--- src/rtl/data_access_unit.sv ---
// data_access_unit: pipeline-side initiator for the data port of the memory
// wrapper. Takes one load/store at a time, drives the MEM_* request until
// memValid2 completes it (or the timeout expires), then returns a registered
// valid/ready response. Misaligned and illegal-size requests never touch
// memory.
module data_access_unit #(
    parameter int unsigned TIMEOUT_CYCLES = 64,
    parameter int unsigned CNT_W          = 8
) (
    input  logic        MEM_CLK,
    input  logic        RST_N,

    input  logic        req_valid,
    output logic        req_ready,
    input  logic        req_we,
    input  logic [31:0] req_addr,
    input  logic [1:0]  req_size,
    input  logic        req_unsigned,
    input  logic [31:0] req_wdata,

    output logic        rsp_valid,
    input  logic        rsp_ready,
    output logic [31:0] rsp_rdata,
    output logic        rsp_err,

    output logic        MEM_RDEN2,
    output logic        MEM_WE2,
    output logic [31:0] MEM_ADDR2,
    output logic [31:0] MEM_DIN2,
    output logic [1:0]  MEM_SIZE,
    output logic        MEM_SIGN,
    input  logic [31:0] MEM_DOUT2,
    input  logic        memValid2
);

    localparam int unsigned ADDR_W  = 32;
    localparam int unsigned DATA_W  = 32;
    localparam bit          TO_EN   = (TIMEOUT_CYCLES != 0);

    localparam logic [1:0]  SZ_HALF = 2'd1;
    localparam logic [1:0]  SZ_WORD = 2'd2;
    localparam logic [1:0]  SZ_ILL  = 2'd3;

    typedef enum logic [1:0] {
        ST_IDLE   = 2'd0,
        ST_ACCESS = 2'd1,
        ST_RESP   = 2'd2
    } state_e;

    state_e              state_q,     state_d;
    logic                req_ready_q, req_ready_d;
    logic                rsp_valid_q, rsp_valid_d;
    logic [DATA_W-1:0]   rsp_rdata_q, rsp_rdata_d;
    logic                rsp_err_q,   rsp_err_d;
    logic                mem_rden_q,  mem_rden_d;
    logic                mem_we_q,    mem_we_d;
    logic [ADDR_W-1:0]   mem_addr_q,  mem_addr_d;
    logic [DATA_W-1:0]   mem_din_q,   mem_din_d;
    logic [1:0]          mem_size_q,  mem_size_d;
    logic                mem_sign_q,  mem_sign_d;
    logic                we_q,        we_d;
    logic [CNT_W-1:0]    cnt_q,       cnt_d;

    logic                req_bad;
    logic                timeout_hit;

    // Request is rejected when its size is illegal or the address is not naturally aligned.
    assign req_bad = (req_size == SZ_ILL)
                   || ((req_size == SZ_HALF) && req_addr[0])
                   || ((req_size == SZ_WORD) && (req_addr[1:0] != 2'b00));

    // This ACCESS cycle without completion is the last one the timeout allows.
    assign timeout_hit = TO_EN && ((32'(cnt_q) + 32'd1) == TIMEOUT_CYCLES);

    // State and output registers; reset forces every output inactive at once.
    always_ff @(posedge MEM_CLK or negedge RST_N) begin
        if (!RST_N) begin
            state_q     <= ST_IDLE;
            req_ready_q <= 1'b1;
            rsp_valid_q <= 1'b0;
            rsp_rdata_q <= '0;
            rsp_err_q   <= 1'b0;
            mem_rden_q  <= 1'b0;
            mem_we_q    <= 1'b0;
            mem_addr_q  <= '0;
            mem_din_q   <= '0;
            mem_size_q  <= '0;
            mem_sign_q  <= 1'b0;
            we_q        <= 1'b0;
            cnt_q       <= '0;
        end else begin
            state_q     <= state_d;
            req_ready_q <= req_ready_d;
            rsp_valid_q <= rsp_valid_d;
            rsp_rdata_q <= rsp_rdata_d;
            rsp_err_q   <= rsp_err_d;
            mem_rden_q  <= mem_rden_d;
            mem_we_q    <= mem_we_d;
            mem_addr_q  <= mem_addr_d;
            mem_din_q   <= mem_din_d;
            mem_size_q  <= mem_size_d;
            mem_sign_q  <= mem_sign_d;
            we_q        <= we_d;
            cnt_q       <= cnt_d;
        end
    end

    // Next-state and next-output logic; everything holds unless a transition changes it.
    always_comb begin
        state_d     = state_q;
        req_ready_d = req_ready_q;
        rsp_valid_d = rsp_valid_q;
        rsp_rdata_d = rsp_rdata_q;
        rsp_err_d   = rsp_err_q;
        mem_rden_d  = mem_rden_q;
        mem_we_d    = mem_we_q;
        mem_addr_d  = mem_addr_q;
        mem_din_d   = mem_din_q;
        mem_size_d  = mem_size_q;
        mem_sign_d  = mem_sign_q;
        we_d        = we_q;
        cnt_d       = cnt_q;

        case (state_q)
            ST_IDLE: begin
                if (req_valid) begin
                    mem_addr_d  = req_addr;
                    mem_din_d   = req_wdata;
                    mem_size_d  = req_size;
                    mem_sign_d  = req_unsigned;
                    we_d        = req_we;
                    req_ready_d = 1'b0;
                    cnt_d       = '0;
                    if (req_bad) begin
                        // Rejected without any memory enable.
                        state_d     = ST_RESP;
                        rsp_valid_d = 1'b1;
                        rsp_err_d   = 1'b1;
                        rsp_rdata_d = '0;
                    end else begin
                        state_d    = ST_ACCESS;
                        mem_rden_d = ~req_we;
                        mem_we_d   = req_we;
                    end
                end
            end

            ST_ACCESS: begin
                if (memValid2) begin
                    // Completion wins over a timeout reached on the same edge.
                    state_d     = ST_RESP;
                    rsp_valid_d = 1'b1;
                    rsp_err_d   = 1'b0;
                    rsp_rdata_d = we_q ? '0 : MEM_DOUT2;
                    mem_rden_d  = 1'b0;
                    mem_we_d    = 1'b0;
                    cnt_d       = '0;
                end else if (timeout_hit) begin
                    state_d     = ST_RESP;
                    rsp_valid_d = 1'b1;
                    rsp_err_d   = 1'b1;
                    rsp_rdata_d = '0;
                    mem_rden_d  = 1'b0;
                    mem_we_d    = 1'b0;
                    cnt_d       = '0;
                end else begin
                    cnt_d = cnt_q + CNT_W'(1);
                end
            end

            ST_RESP: begin
                if (rsp_ready) begin
                    state_d     = ST_IDLE;
                    rsp_valid_d = 1'b0;
                    req_ready_d = 1'b1;
                end
            end

            default: begin
                state_d     = ST_IDLE;
                req_ready_d = 1'b1;
                rsp_valid_d = 1'b0;
                mem_rden_d  = 1'b0;
                mem_we_d    = 1'b0;
                cnt_d       = '0;
            end
        endcase
    end

    // Registered outputs.
    assign req_ready = req_ready_q;
    assign rsp_valid = rsp_valid_q;
    assign rsp_rdata = rsp_rdata_q;
    assign rsp_err   = rsp_err_q;
    assign MEM_RDEN2 = mem_rden_q;
    assign MEM_WE2   = mem_we_q;
    assign MEM_ADDR2 = mem_addr_q;
    assign MEM_DIN2  = mem_din_q;
    assign MEM_SIZE  = mem_size_q;
    assign MEM_SIGN  = mem_sign_q;

endmodule

--- config.mk ---
export PLATFORM = ihp-sg13g2
export DESIGN_NAME = data_access_unit
export DESIGN_NICKNAME = d
export VERILOG_FILES = /design/src/rtl/data_access_unit.sv
export SDC_FILE = /design/constraint.sdc
export NUM_CORES = 1
export LEC_CHECK = 0
export BUFFER_PORTS_ARGS = -buffer_cell sg13g2_buf_1
export CORE_MARGIN = 20
export CORE_UTILIZATION = 49
export CTS_CLUSTER_DIAMETER = 200
export CTS_CLUSTER_SIZE = 8
export DETAILED_ROUTE_END_ITERATION = 7
export PLACE_DENSITY = 0.85
export SETUP_SLACK_MARGIN = 0.05
export SYNTH_ARGS = -nofsm -noshare
export SYNTH_HDL_FRONTEND = slang
export SYNTH_SLANG_ARGS = --single-unit
--- constraint.sdc ---
create_clock -name MEM_CLK -period 1.4 [get_ports MEM_CLK]
set_input_delay 0.14 -clock MEM_CLK [delete_from_list [all_inputs] [get_ports MEM_CLK]]
set_output_delay 0.14 -clock MEM_CLK [all_outputs]
set_load 0.01 [all_outputs]
--- ihp-sg13g2_excerpts/config.mk ---
# Excerpt of ihp-sg13g2/config.mk
# The design's config.mk overrides what is set with ?=.
export DONT_USE_CELLS += \
sg13g2_lgcp_1 \
sg13g2_sighold \
sg13g2_slgcp_1 \
sg13g2_dfrbp_2
export CORE_MARGIN ?= 17.5
export PLACE_DENSITY ?= 0.65
export MIN_ROUTING_LAYER    ?= Metal2
export MAX_ROUTING_LAYER    ?= Metal5
--- ihp-sg13g2_excerpts/tech.lef ---
# Excerpt of ihp-sg13g2/lef/sg13g2_tech.lef
LAYER Metal2
  TYPE ROUTING ;
  DIRECTION VERTICAL ;
  PITCH 0.48 ;
  WIDTH 0.20 ;
END Metal2
LAYER Metal3
  TYPE ROUTING ;
  DIRECTION HORIZONTAL ;
  PITCH 0.42 ;
  WIDTH 0.20 ;
END Metal3
LAYER Metal4
  TYPE ROUTING ;
  DIRECTION VERTICAL ;
  PITCH 0.48 ;
  WIDTH 0.20 ;
END Metal4
LAYER Metal5
  TYPE ROUTING ;
  DIRECTION HORIZONTAL ;
  PITCH 0.42 ;
  WIDTH 0.20 ;
END Metal5
# Excerpt of ihp-sg13g2/lef/sg13g2_stdcell.lef
SITE CoreSite
  CLASS CORE ;
  SIZE 0.48 BY 3.78 ;
END CoreSite
--- ihp-sg13g2_excerpts/setRC.tcl ---
# Excerpt of ihp-sg13g2/setRC.tcl
# kohm/um and pF/um, for estimates until the routed wires are extracted.
set_layer_rc -layer Metal2 -resistance 2.53519E-03 -capacitance 1.69121E-04
set_layer_rc -layer Metal3 -resistance 1.54329E-03 -capacitance 1.82832E-04
set_layer_rc -layer Metal4 -resistance 6.31424E-04 -capacitance 1.66454E-04
set_layer_rc -layer Metal5 -resistance 6.84051E-04 -capacitance 8.57431E-05
set_wire_rc -signal -resistance 2.07259E-03 -capacitance 1.73072E-04
set_wire_rc -clock -resistance 2.48603E-03 -capacitance 1.44812E-04
--- ihp-sg13g2_excerpts/cells.lib ---
/* An excerpt, not the whole library; the values are those that the flow read. Cells: for some kinds
   of gate, the type with the most instances after synthesis of the first run. It also covers part
   of the worst setup path after layout of the first run. Some of that path's arcs have their delay
   table, in full. Further tables are examples, with their first few index points only. Other cells,
   attributes and tables are omitted. */
/* ihp-sg13g2/lib/sg13g2_stdcell_typ_1p20V_25C.lib */
library (sg13g2_stdcell_typ_1p20V_25C) {
  delay_model : table_lookup;
  capacitive_load_unit (1,pf);
  leakage_power_unit : "1pW";
  time_unit : "1ns";
  voltage_unit : "1V";
  nom_temperature : 25;
  nom_voltage : 1.2;
  operating_conditions (sg13g2_stdcell_typ_1p20V_25C) {
    process : 1;
    temperature : 25;
    voltage : 1.2;
  }
  lu_table_template (TIMING_DELAY_7x7ds1) {
    variable_1 : input_net_transition;
    variable_2 : total_output_net_capacitance;
  }
  power_lut_template (passive_POWER_7x1ds1) {
    variable_1 : input_transition_time;
  }
  cell (sg13g2_buf_4) {
    area : 14.5152;
    pin (X) {
      direction : "output";
      function : "A";
      timing () {
        related_pin : "A";
        timing_sense : positive_unate;
        timing_type : combinational;
        cell_rise (TIMING_DELAY_7x7ds1) {
          index_1 ("0.0186, 0.0966, 0.174, 0.3294, 0.6408, 1.263, 2.5074");
          index_2 ("0.001, 0.0936, 0.156, 0.2592, 0.432, 0.72, 1.2");
          values ( \
            "0.0708627, 0.146472, 0.190494, 0.262318, 0.382614, 0.582578, 0.915767", \
            "0.112562, 0.189354, 0.233147, 0.305124, 0.425221, 0.625319, 0.958699", \
            "0.142069, 0.221334, 0.264958, 0.336668, 0.456993, 0.657009, 0.989728", \
            "0.186016, 0.270647, 0.313167, 0.384914, 0.504516, 0.704125, 1.03711", \
            "0.250398, 0.343617, 0.387176, 0.458528, 0.576566, 0.774763, 1.10751", \
            "0.343592, 0.452729, 0.497676, 0.567669, 0.685707, 0.882699, 1.21466", \
            "0.476174, 0.609273, 0.659483, 0.731131, 0.84833, 1.04444, 1.3752" \
          );
        }
      }
    }
    pin (A) {
      direction : "input";
      capacitance : 0.00370215;
    }
  }
  cell (sg13g2_dfrbpq_1) {
    area : 48.9888;
    cell_leakage_power : 510.516;
    pin (Q) {
      direction : "output";
      function : "IQ";
    }
    pin (CLK) {
      direction : "input";
      capacitance : 0.00276968;
      internal_power () {
        rise_power (passive_POWER_7x1ds1) {
          index_1 ("0.0186, 0.0966, 0.174");
          values ( \
            "0.0110468, 0.0106605, 0.0106869" \
          );
        }
      }
    }
    pin (D) {
      direction : "input";
      capacitance : 0.00141962;
    }
    pin (RESET_B) {
      direction : "input";
      capacitance : 0.00508666;
    }
    ff (IQ,IQN) {
      clear : "RESET_B'";
      clocked_on : "CLK";
      next_state : "D";
    }
  }
  cell (sg13g2_mux2_1) {
    area : 18.144;
    cell_leakage_power : 246.339;
    pin (X) {
      direction : "output";
      function : "(!S*A0)+(S*A1)";
    }
    pin (A0) {
      direction : "input";
      capacitance : 0.00278055;
    }
    pin (A1) {
      direction : "input";
      capacitance : 0.00288461;
    }
    pin (S) {
      direction : "input";
      capacitance : 0.00505031;
    }
  }
  cell (sg13g2_nand2_1) {
    area : 7.2576;
    cell_leakage_power : 81.2456;
    pin (Y) {
      direction : "output";
      function : "!(A*B)";
    }
    pin (A) {
      direction : "input";
      capacitance : 0.00288593;
    }
    pin (B) {
      direction : "input";
      capacitance : 0.00297812;
    }
  }
  cell (sg13g2_o21ai_1) {
    area : 9.072;
    cell_leakage_power : 126.64;
    pin (Y) {
      direction : "output";
      function : "!((A1+A2)*B1)";
      timing () {
        related_pin : "A2";
        timing_sense : negative_unate;
        timing_type : combinational;
        cell_fall (TIMING_DELAY_7x7ds1) {
          index_1 ("0.0186, 0.0966, 0.174, 0.3294, 0.6408, 1.263, 2.5074");
          index_2 ("0.001, 0.0234, 0.039, 0.0648, 0.108, 0.18, 0.3");
          values ( \
            "0.0393224, 0.133673, 0.19786, 0.304057, 0.481726, 0.777599, 1.27088", \
            "0.0625656, 0.168741, 0.233757, 0.340186, 0.518086, 0.81456, 1.30742", \
            "0.0752713, 0.197652, 0.26575, 0.373535, 0.551716, 0.848064, 1.34173", \
            "0.0903018, 0.244209, 0.320506, 0.435625, 0.617644, 0.914489, 1.40805", \
            "0.105905, 0.314431, 0.408094, 0.540585, 0.739224, 1.04678, 1.54334", \
            "0.119384, 0.412472, 0.536391, 0.703169, 0.938571, 1.28172, 1.80436", \
            "0.127418, 0.532428, 0.707497, 0.935265, 1.23622, 1.65535, 2.25106" \
          );
        }
      }
    }
    pin (A1) {
      direction : "input";
      capacitance : 0.00337155;
    }
    pin (A2) {
      direction : "input";
      capacitance : 0.0033406;
    }
    pin (B1) {
      direction : "input";
      capacitance : 0.00320963;
    }
  }
}
The excerpt's cells in the synthesized netlist of the first run
- cells by type (library cell ; count ; total area (sq um)):
    dfrbpq_1 ; 115 ; 5633.7
    mux2_1 ; 67 ; 1215.6
    o21ai_1 ; 50 ; 453.6
    nand2_1 ; 41 ; 297.6
    types not in the excerpt (22) ; 98 ; 809.1
    all cells ; 371 ; 8409.6

Slew, load and delay along the final worst setup path of the first run
Loads are pin plus wire capacitance. Wire resistance can move a delay away from a plain table lookup.
- kind: register to register
- clock arrival at the launching flip-flop: 0.4092 ns
- arc by arc (library cell ; timing arc ; edges ; input wire delay (ns) ; input slew (ns) ; fanout ; output load (pF) ; arc delay (ns) ; arrival at the output (ns)):
    dfrbpq_1 ; CLK -> Q ; rise -> rise ; 0.0000 ; 0.0350 ; 5 ; 0.0210 ; 0.2226 ; 0.6318
    and4_2 ; A -> X ; rise -> rise ; 0.0001 ; 0.0927 ; 5 ; 0.0199 ; 0.2137 ; 0.8456
    and3_2 ; C -> X ; rise -> rise ; 0.0002 ; 0.0730 ; 5 ; 0.0248 ; 0.1922 ; 1.0380
    a21oi_2 ; A1 -> Y ; rise -> fall ; 0.0002 ; 0.0750 ; 3 ; 0.0164 ; 0.0923 ; 1.1304
    nor2_2 ; B -> Y ; fall -> rise ; 0.0002 ; 0.0714 ; 5 ; 0.0262 ; 0.1304 ; 1.2610
    buf_2 ; A -> X ; rise -> rise ; 0.0006 ; 0.1256 ; 2 ; 0.0119 ; 0.1196 ; 1.3812
    buf_4 ; A -> X ; rise -> rise ; 0.0001 ; 0.0390 ; 8 ; 0.0432 ; 0.1161 ; 1.4975
    o21ai_1 ; A2 -> Y ; rise -> fall ; 0.0004 ; 0.0582 ; 1 ; 0.0082 ; 0.0832 ; 1.5811
- data arrival time: 1.5812 ns
- data required time: 1.6911 ns
- setup slack: 0.1099 ns

==> summary.md, run 1 <==
| Metric | Value |
|---|---|
| I/O pins | `209` |
| DR vias/cell | `5.81` |
| Failing checks | `max-fanout violations` |
| Critical path's slowest cell | `dfrbpq_1` |
| Register-to-Register Setup Slack | `0.11 ns` |
| Setup violations, final | `0` |
| Synth Register Bits | `115` |
| Clk slew on worst S/H paths | `0.04 ns` |
| 1st-pass router iterations | `4` |
| PortBufs | `208` |
| Max-fanout violation count | `1` |
| Reg-to-Reg End | `rsp_rdata[2]` |
| H-Tree Depth | `5` |
| Final Hold Viols | `0` |
| DRT antenna net count | `0` |
| Post-synth cell types | `26` |
| CTS max path bufs | `3` |
| Ant diodes | `0` |
| Placement Setup Slack | `0.00309 ns` |
| Power Dens Cells | `1020 nW/um2` |
| Residual DRC | `0` |
| Worst R2R Start | `cnt_q[1]` |
| Layout cell share with drive strength beyond 1 | `8.48%` |
| Max rail drop VDD | `24.1 mV` |
| Worst-Margin Slew | `0.288 ns` |
| Final Cell Area | `12,700 um2` |
| Synth top area cells | `dfrbpq_1 (67%), mux2_1 (14%), o21ai_1 (5.4%), nand2_1 (3.5%), inv_1 (2.5%)` |
| Initial antenna violation count | `0` |
| Initial Utilization | `51.6%` |
| WS Path Type | `flip-flop to flip-flop` |
| Vias in the first global route | `4,583` |
| CP required | `1.69 ns` |
| Well-tap cell count | `0` |
| Post-synth top area cell | `dfrbpq_1` |
| Pin count of the biggest net entering global routing | `17` |
| RSZ-0062 raised after global routing | `yes` |
| Routed WL | `25,600 um` |
| Post-layout util | `78.3%` |
| CTS root buf | `buf_4` |
| Max-cap check violation count | `0` |
| Fin crit share | `92.2%` |
| Ys flop type | `dfrbpq_1` |
| Crit path largest cell delay | `0.22 ns` |
| Die area | `29,200 um2` |
| Final net count | `872` |
| Cell count of the worst reg-to-reg path | `7` |
| Area Overhead vs Synth | `51.6%` |
| Clk Latency, worst-skew pair | `0.42 ns` |
| Period minus WS final | `1.29 ns` |
| Skew final | `0.0186 ns` |
| Most instantiated cells after synthesis | `dfrbpq_1 (115), mux2_1 (67), o21ai_1 (50)` |
| Critical path, cell by cell | `and4_2 > and3_2 > a21oi_2 > nor2_2 > buf_2 > buf_4 > o21ai_1` |
| Setup WS post-layout | `0.110 ns` |
| Top-count cell post-synth | `dfrbpq_1` |
| Leakage power | `0.345 uW` |
| Syn_area_per_cell | `22.7 um2` |
| Cells after synthesis | `371` |
| Crit. Startpoint | `cnt_q[1]` |
| HPWL after DPL | `16,200 um` |
| Initial DRC count | `285` |
| Row count | `33` |
| Achievable clock frequency | `0.775 GHz` |
| Die Ht | `171 um` |
| Hold Crit Class | `input pin to asynchronous set/reset pin` |
| Cell Area, Placed | `10,100 um2` |
| Top delay family on crit path | `simple AND/OR/NAND/NOR gates` |
| Max Slew Vio Count | `0` |
| Data arrival time of the critical path | `1.58 ns` |
| Total CTS buffers | `49` |
| Syn_nets | `476` |
| Vias | `4,518` |
| All-Layer GR Usage | `11.7%` |
| Max-slew headroom | `88.5%` |
| Worst setup SP type | `flip-flop` |
| Count of warnings emitted by yosys | `1` |
| Die Width | `171 um` |
| Syn Std Cell Area | `8410 um2` |
| CTS tree | `done` |
| Sequential share of the synthesized area | `67.0%` |
| RD Place Congestion | `0.550` |
| Gr ovfl total | `0` |
| First-pass GRT wire length | `37,100 um` |
| Clock sink count | `115` |
| Setup crit end kind | `flip-flop` |
| Stages on worst setup path | `7` |
| Post-synth top area share | `67.0%` |
| WL per Instance | `33.0 um` |
| Critical Path Fanout Max | `8` |
| Worst Path Buf+Inv | `2` |
| Setup TNS | `0 ns` |
| Outcome | `complete, but fails checks` |
| Core area | `16,300 um2` |
| End of the critical path | `rsp_rdata[2]` |
==> sequential cells by signal, indices dropped and copies added (netlist names) <==
register,cells
rsp_valid,1
state_q,2
MEM_SIGN,1
we_q,1
MEM_ADDR2,32
MEM_SIZE,2
MEM_DIN2,32
rsp_err,1
MEM_WE2,1
cnt_q,8
MEM_RDEN2,1
rsp_rdata,32
req_ready,1
==> area by class of cell <==
type                    instances  area [um2]
fillers                       579        3540
flip-flops and latches        115        5640
clock inverters                13        70.8
inverters                      38         207
clock buffers                  49         856
repair buffers                360        3560
multi-input cells             203        2410
==> layer usage <==
| metal | global-route usage, % | wire length [um] | vias to the layer above |
|---|---|---|---|
| Metal1 | - | - | 2148 |
| Metal2 | 31.8 | 13700 | 2151 |
| Metal3 | 16.1 | 10200 | 215 |
| Metal4 | 1.07 | 1700 | 4 |
| Metal5 | 0 | 10 | - |
==> placed cells by master (no fill, tap or decap) <==
cell type	count
nor2_2	2
o21ai_1	50
buf_1	249
dfrbpq_2	2
or3_1	1
nand4_1	1
buf_2	8
a21oi_2	1
nand3b_1	1
nand2b_1	3
and4_2	1
nor3_1	1
buf_8	16
inv_1	51
nand3_1	3
a21oi_1	3
xnor2_1	2
nor2b_1	2
a21o_1	3
nand2_1	41
and3_2	1
and2_1	2
buf_4	34
mux2_1	67
nand2_2	1
or2_1	2
nor2_1	11
dfrbpq_1	113
dlygate4sd3_1	102
a22oi_1	4
==> where the power goes <==
group / total, uW / switching [uW] / internal, uW
logic: 3220 / 1660 / 1550
clock network: 2810 / 1090 / 1720
registers: 6950 / 555 / 6390
==> how the worst min path moves through the flow <==
stage | slack [ns] | depth (start not counted) | to | start
6_report | 0.07 | 1 | rsp_rdata[0] | RST_N
5_1_grt | 0.06 | 1 | rsp_rdata[0] | RST_N
4_1_cts | 0.07 | 1 | rsp_rdata[0] | RST_N
3_5_place_dp | 0.29 | 2 | rsp_rdata[25] | rsp_rdata[25]
3_3_place_gp | 0.29 | 2 | req_ready | req_ready
2_1_floorplan | 0.24 | 0 | MEM_ADDR2[0] | RST_N
==> kinds of logic (layout without fill, tap and decap cells) <==
kind of cell	after synthesis	after routing	share of synthesized area, %
DFF	115	115	67.0
buffers and inverters	53	460	4.34
and+or+nand+nor	73	73	7.01
xor gates and xnor gates	2	2	0.345
muxes	67	67	14.5
AOI/OAI and AO/OA	61	61	6.86
==> metrics by stage <==
stage | power, uW | cells | hold WS (ns)
after detailed placement | 9800 | 612 | 0.288
after floorplan | 8460 | 371 | 0.236
after global routing | 13500 | 778 | 0.0624
final | 13000 | 778 | 0.0704
after global placement | 9650 | 611 | 0.286
after CTS | 12700 | 776 | 0.0656
==> repair_timing <==
item,CTS,global route
hold buffers,102,0
setup endpoints to repair,8,41
setup buffers,0,2
pin swaps,0,1
hold endpoints to repair,103,0
resized for setup,1,8
(Power assumes the default switching activity.)
==> inputs of run 2 (changes only) <==
Settings changed: MAX_ROUTING_LAYER set to Metal4.
==> run 2 against run 1 <==
The flow still finishes with violations (max-fanout violations). Maximum frequency increased by 0.29%. Sequential power about the same. Register-to-register slack about the same. Clock power about the same. Combinational power about the same. Via count decreased by 0.89%. Hold slack improved by 0.00070 ns. Sequential share of layout area unchanged. Core utilization unchanged. Power about the same. Global-route usage increased by 4.6 points. Clock skew about the same. Largest power group unchanged. Highest routed layer is now Metal4.
==> summary.md, run 2 (synthesized netlist as in run 1, its figures left out) <==
| Metric | Value |
|---|---|
| Outcome | `complete, but fails checks` |
| Failing checks | `max-fanout violations` |
| Crit path largest cell delay | `0.22 ns` |
| Max-fanout violation count | `1` |
| Reg-to-Reg End | `rsp_rdata[11]` |
| Power Dens Cells | `1020 nW/um2` |
| Critical Path Fanout Max | `8` |
| Worst R2R Start | `cnt_q[1]` |
| Critical path, cell by cell | `and4_2 > and3_2 > a21oi_2 > nor2_2 > buf_2 > buf_4 > o21ai_1` |
| I/O pins | `209` |
| H-Tree Depth | `5` |
| 1st-pass router iterations | `4` |
| WL per Instance | `33.0 um` |
| Critical path's slowest cell | `dfrbpq_1` |
| Skew final | `0.0183 ns` |
| HPWL after DPL | `16,200 um` |
| Most common cell after layout, fill and taps aside | `buf_1` |
| CTS max path bufs | `3` |
| Well-tap cell count | `0` |
| Comb pwr share | `24.8%` |
| Final net count | `872` |
| DR vias/cell | `5.76` |
| Achievable clock frequency | `0.777 GHz` |
| Routed WL | `25,700 um` |
| Switch share | `25.5%` |
| Routed length on Metal2 | `13,900 um` |
| Pin count of the biggest net entering global routing | `17` |
| Ant diodes | `0` |
| RSZ-0062 raised after global routing | `yes` |
| Max Slew Vio Count | `0` |
| RD Place Congestion | `0.684` |
| Die Ht | `171 um` |
| FILL cells | `579` |
| Routed wl Metal3 | `10,200 um` |
| Clk slew on worst S/H paths | `0.04 ns` |
| Max-cap check violation count | `0` |
| Vias | `4,478` |
| Overall power | `13,000 uW` |
| # placed instances | `612` |
| Register-to-Register Setup Slack | `0.11 ns` |
| Total CTS buffers | `49` |
| Leakage power | `0.345 uW` |
| P_int | `9670 uW` |
| Worst setup SP type | `flip-flop` |
| Core area | `16,300 um2` |
| CP required | `1.69 ns` |
| WS Path Type | `flip-flop to flip-flop` |
| Residual DRC | `0` |
| Clock sink count | `115` |
| All-Layer GR Usage | `16.3%` |
| Data arrival time of the critical path | `1.57 ns` |
| Net switching power of the design | `3320 uW` |
| Final Hold Viols | `0` |
| CTS tree | `done` |
| Commonest cells after routing, fill and taps aside | `buf_1 (249), dfrbpq_1 (113), dlygate4sd3_1 (102), mux2_1 (67), inv_1 (51)` |
| Cell Area, Placed | `10,100 um2` |
| First-pass GRT wire length | `37,300 um` |
| Initial DRC count | `250` |
| Setup crit end kind | `flip-flop` |
| Setup violations, final | `0` |
| DRT antenna net count | `0` |
| WL Metal4 | `1600 um` |
| Fin crit share | `91.9%` |
| Layout cell share with drive strength beyond 1 | `8.48%` |
| Max rail drop VDD | `24.2 mV` |
| Clk Latency, worst-skew pair | `0.42 ns` |
| CTS root buf | `buf_4` |
| Hold Crit Class | `input pin to asynchronous set/reset pin` |
| Clk network pwr share | `21.6%` |
| Vias in the first global route | `4,600` |
| Initial Utilization | `51.6%` |
| Final Cell Area | `12,700 um2` |
| Die area | `29,200 um2` |
| Max-slew headroom | `88.2%` |
| PortBufs | `208` |
| Flop pwr share | `53.6%` |
| Area Overhead vs Synth | `51.6%` |
| Setup TNS | `0 ns` |
| Period minus WS final | `1.29 ns` |
| Worst-Margin Slew | `0.296 ns` |
| Die Width | `171 um` |
| Gr ovfl total | `0` |
| Initial antenna violation count | `0` |
| Row count | `33` |
| Hold WS | `0.0712 ns` |
| Cell count of the worst reg-to-reg path | `7` |
| Non-filler cells, final | `778` |
[run 2: what timing repair did]
action                                 CTS  global route
gates resized for setup                  1             8
hold buffers                           102             0
endpoints found under the hold margin  103             0
pin swaps                                0             1
cloned                                   0             0
setup endpoints to repair                8            40
setup buffers                            0             2
[run 2: worst max path at each step]
stage	endpoint	from	slack [ns]	cells after the start
detailed placement	rsp_rdata[9]	cnt_q[0]	0.003	7
finish	rsp_rdata[11]	cnt_q[1]	0.11	7
global placement	rsp_rdata[2]	cnt_q[0]	0.15	6
CTS	rsp_rdata[9]	cnt_q[0]	0.05	7
global route	rsp_rdata[11]	cnt_q[1]	0.02	7
floorplan	rsp_rdata[0]	cnt_q[0]	0.24	6
[run 2: metrics by stage]
| step | utilization, % | setup slack (ns) |
|---|---|---|
| finish | 78.3 | 0.114 |
| global route | 78.3 | 0.0173 |
| CTS | 78.1 | 0.0529 |
| global placement | 62.1 | 0.147 |
| floorplan | - | 0.242 |
| detailed placement | 62.1 | 0.00309 |
[run 2: worst max-delay path: cells and delay by family (launching register included)]
| family | cells | cell delay, ns |
|---|---|---|
| flops | 1 | 0.22 |
| compound gates | 2 | 0.17 |
| simple gates | 3 | 0.53 |
| buf+inv | 2 | 0.24 |
[run 2: cell type report]
class | instances | area [um2] | share of cell area (%)
timing repair buffer | 360 | 3560 | 27.9
multi-input combinational | 203 | 2410 | 18.9
clock buffer | 49 | 856 | 6.72
clock inverter | 13 | 70.8 | 0.555
inverter | 38 | 207 | 1.62
sequential | 115 | 5640 | 44.2
[run 2: layer usage]
metal,up-vias,global-route usage [%],share of wire (%)
Metal5,-,-,0
Metal4,0,0.958,6.2
Metal3,190,16.2,40
Metal2,2149,31.9,54
Metal1,2139,-,-
[run 2: power groups by stage]
stage | Sequential, uW | Combinational [uW] | Clock, uW
3_5_place_dp | 6920 | 2880 | 0
4_1_cts | 6880 | 3090 | 2770
3_3_place_gp | 6860 | 2800 | 0
6_report | 6950 | 3220 | 2810
2_1_floorplan | 7100 | 1360 | 0
5_1_grt | 7050 | 3460 | 2990
==> inputs of run 3 (changes only) <==
Settings changed: CORE_UTILIZATION 49 to 44, HOLD_SLACK_MARGIN set to 0.12, PLACE_DENSITY 0.85 to 0.81.
Clock period 1.4 ns to 1.1 ns, I/O delays scaled along.
==> run 3 against run 2 <==
The flow still finishes with violations (max-fanout violations). Non-clock buffer count rose by 13. Via count shrank 0.29%. Largest cell class unchanged. Die area is 8.7% higher. Critical path type unchanged. Final cell count increased by 1.7%. Sequential share of layout area decreased by 1.6 points. Setup slack got worse by 0.082 ns. Hold slack improved by 0.15 ns. Combinational power rose by 39%.
==> summary.md, run 3 (synthesized netlist as in run 1, its figures left out) <==
| Metric | Value |
|---|---|
| Residual DRC | `0` |
| FILL cells | `713` |
| Skew final | `0.0107 ns` |
| Setup violations, final | `0` |
| Setup TNS | `0 ns` |
| Hold Crit Class | `input pin to flip-flop` |
| Critical Path Fanout Max | `8` |
| Placement Setup Slack | `-0.0793 ns` |
| Fin crit share | `97.2%` |
| Vias in the first global route | `4,554` |
| Register-to-Register Setup Slack | `0.03 ns` |
| Power Dens Cells | `1270 nW/um2` |
| CTS root buf | `buf_4` |
| Well-tap cell count | `0` |
| Outcome | `complete, but fails checks` |
| Commonest cells after routing, fill and taps aside | `buf_1 (234), dfrbpq_1 (110), dlygate4sd3_1 (104), mux2_1 (67), inv_1 (51)` |
| Max-cap check violation count | `0` |
| Worst-Margin Slew | `0.261 ns` |
| Critical path, cell by cell | `and4_2 > and3_2 > a21oi_2 > nor2_2 > buf_8 > buf_16 > o21ai_1` |
| Die Ht | `178 um` |
| WS Path Type | `flip-flop to flip-flop` |
| Die area | `31,800 um2` |
| DRT antenna net count | `0` |
| Cell count of the worst reg-to-reg path | `7` |
| CP required | `1.38 ns` |
| Most common cell after layout, fill and taps aside | `buf_1` |
| Pin count of the biggest net entering global routing | `17` |
| PortBufs | `208` |
| DR vias/cell | `5.64` |
| Routed WL | `25,000 um` |
| 1st-pass router iterations | `4` |
| Worst R2R Start | `cnt_q[3]` |
| Max-fanout violation count | `1` |
| Vias | `4,465` |
| Hold Path Depth | `4` |
| Failing checks | `max-fanout violations` |
| Clk slew on worst S/H paths | `0.03 ns` |
| Initial DRC count | `284` |
| Routed length on Metal2 | `13,800 um` |
| Multi-input gate area | `2430 um2` |
| Worst setup SP type | `flip-flop` |
| Routed wl Metal3 | `10,400 um` |
| Reg area | `5640 um2` |
| WL Metal4 | `832 um` |
| Initial antenna violation count | `0` |
| Core area | `18,200 um2` |
| RSZ-0062 raised after global routing | `yes` |
| Crit path largest cell delay | `0.19 ns` |
| Final Hold Viols | `0` |
| Max Slew Vio Count | `0` |
| Post-layout util | `72.6%` |
| Setup crit end kind | `flip-flop` |
| RD Place Congestion | `0.696` |
| First-pass GRT wire length | `35,900 um` |
| Max rail drop VDD | `10.8 mV` |
| Clk Latency, worst-skew pair | `0.42 ns` |
| Period minus WS final | `1.07 ns` |
| Data arrival time of the critical path | `1.35 ns` |
| Layout cell share with drive strength beyond 1 | `12.5%` |
| Gr ovfl total | `0` |
| H-Tree Depth | `5` |
| Final net count | `885` |
| All-Layer GR Usage | `14.3%` |
| HPWL after DPL | `16,400 um` |
| Clock sink count | `115` |
| Critical path's slowest cell | `and4_2` |
| Total CTS buffers | `49` |
| CTS tree | `done` |
| Min-delay src | `MEM_DOUT2[22]` |
| Area Overhead vs Synth | `57.4%` |
| Setup WS post-layout | `0.0313 ns` |
| WL per Instance | `31.7 um` |
| Ant diodes | `0` |
| Max-slew headroom | `89.6%` |
| I/O pins | `209` |
| WHS Endpoint | `rsp_rdata[22]` |
| Reg-to-Reg End | `rsp_rdata[1]` |
| Row count | `35` |
| Leakage power | `0.446 uW` |
| Die Width | `178 um` |
| CTS max path bufs | `3` |
| Achievable clock frequency | `0.936 GHz` |
| Initial Utilization | `46.1%` |
run 3: area by class of cell:
cell class,count,share of cell area (%)
Sequential cell,115,42.6
Timing Repair Buffer,373,30.4
Multi-Input combinational cell,203,18.4
Clock buffer,49,6.47
Inverter,38,1.56
Clock inverter,13,0.535
run 3: where the power goes:
group	total, uW	switching [uW]	internal (uW)
Sequential	8820	673	8150
Combinational	4490	2170	2320
Clock	3530	1340	2190
run 3: timing repair:
action	in CTS	in global routing
hold endpoints to repair	116	0
hold buffers	104	0
endpoints found under the setup margin	97	95
setup buffers	3	2
pin swaps	3	5
gates resized for setup	22	6
run 3: stage by stage:
step                instance area, um2  std cells  total power, uW  hold WS [ns]
global route                     13200        791            17500         0.215
global placement                 10400        620            12500         0.264
finish                           13200        791            16800         0.224
CTS                              13200        790            16600         0.207
floorplan                         8420        371            10800         0.206
detailed placement               10400        621            12700         0.270
run 3: per-layer routing:
metal	global-route usage [%]	up-vias	part of all wire [%]
Metal5	-	-	0
Metal1	-	2162	-
Metal4	0.617	0	3.3
Metal2	27.6	2150	55
Metal3	14.6	153	41
run 3: worst max path at each step:
| stage | start | endpoint | cells past startpoint |
|---|---|---|---|
| floorplan | cnt_q[3] | rsp_rdata[0] | 6 |
| global placement | state_q[1] | MEM_DIN2[23] | 5 |
| detailed placement | state_q[1] | MEM_DIN2[30] | 5 |
| CTS | cnt_q[2] | rsp_rdata[16] | 7 |
| global route | cnt_q[3] | rsp_rdata[11] | 7 |
| finish | cnt_q[3] | rsp_rdata[1] | 7 |
run 3: critical path, delay by kind of cell, from the launching register on:
family	cells	cell delay [ns]
AND/OR/NAND/NOR	3	0.41
buffers and inverters	2	0.19
flip-flops	1	0.18
AO/OA/AOI/OAI	2	0.14
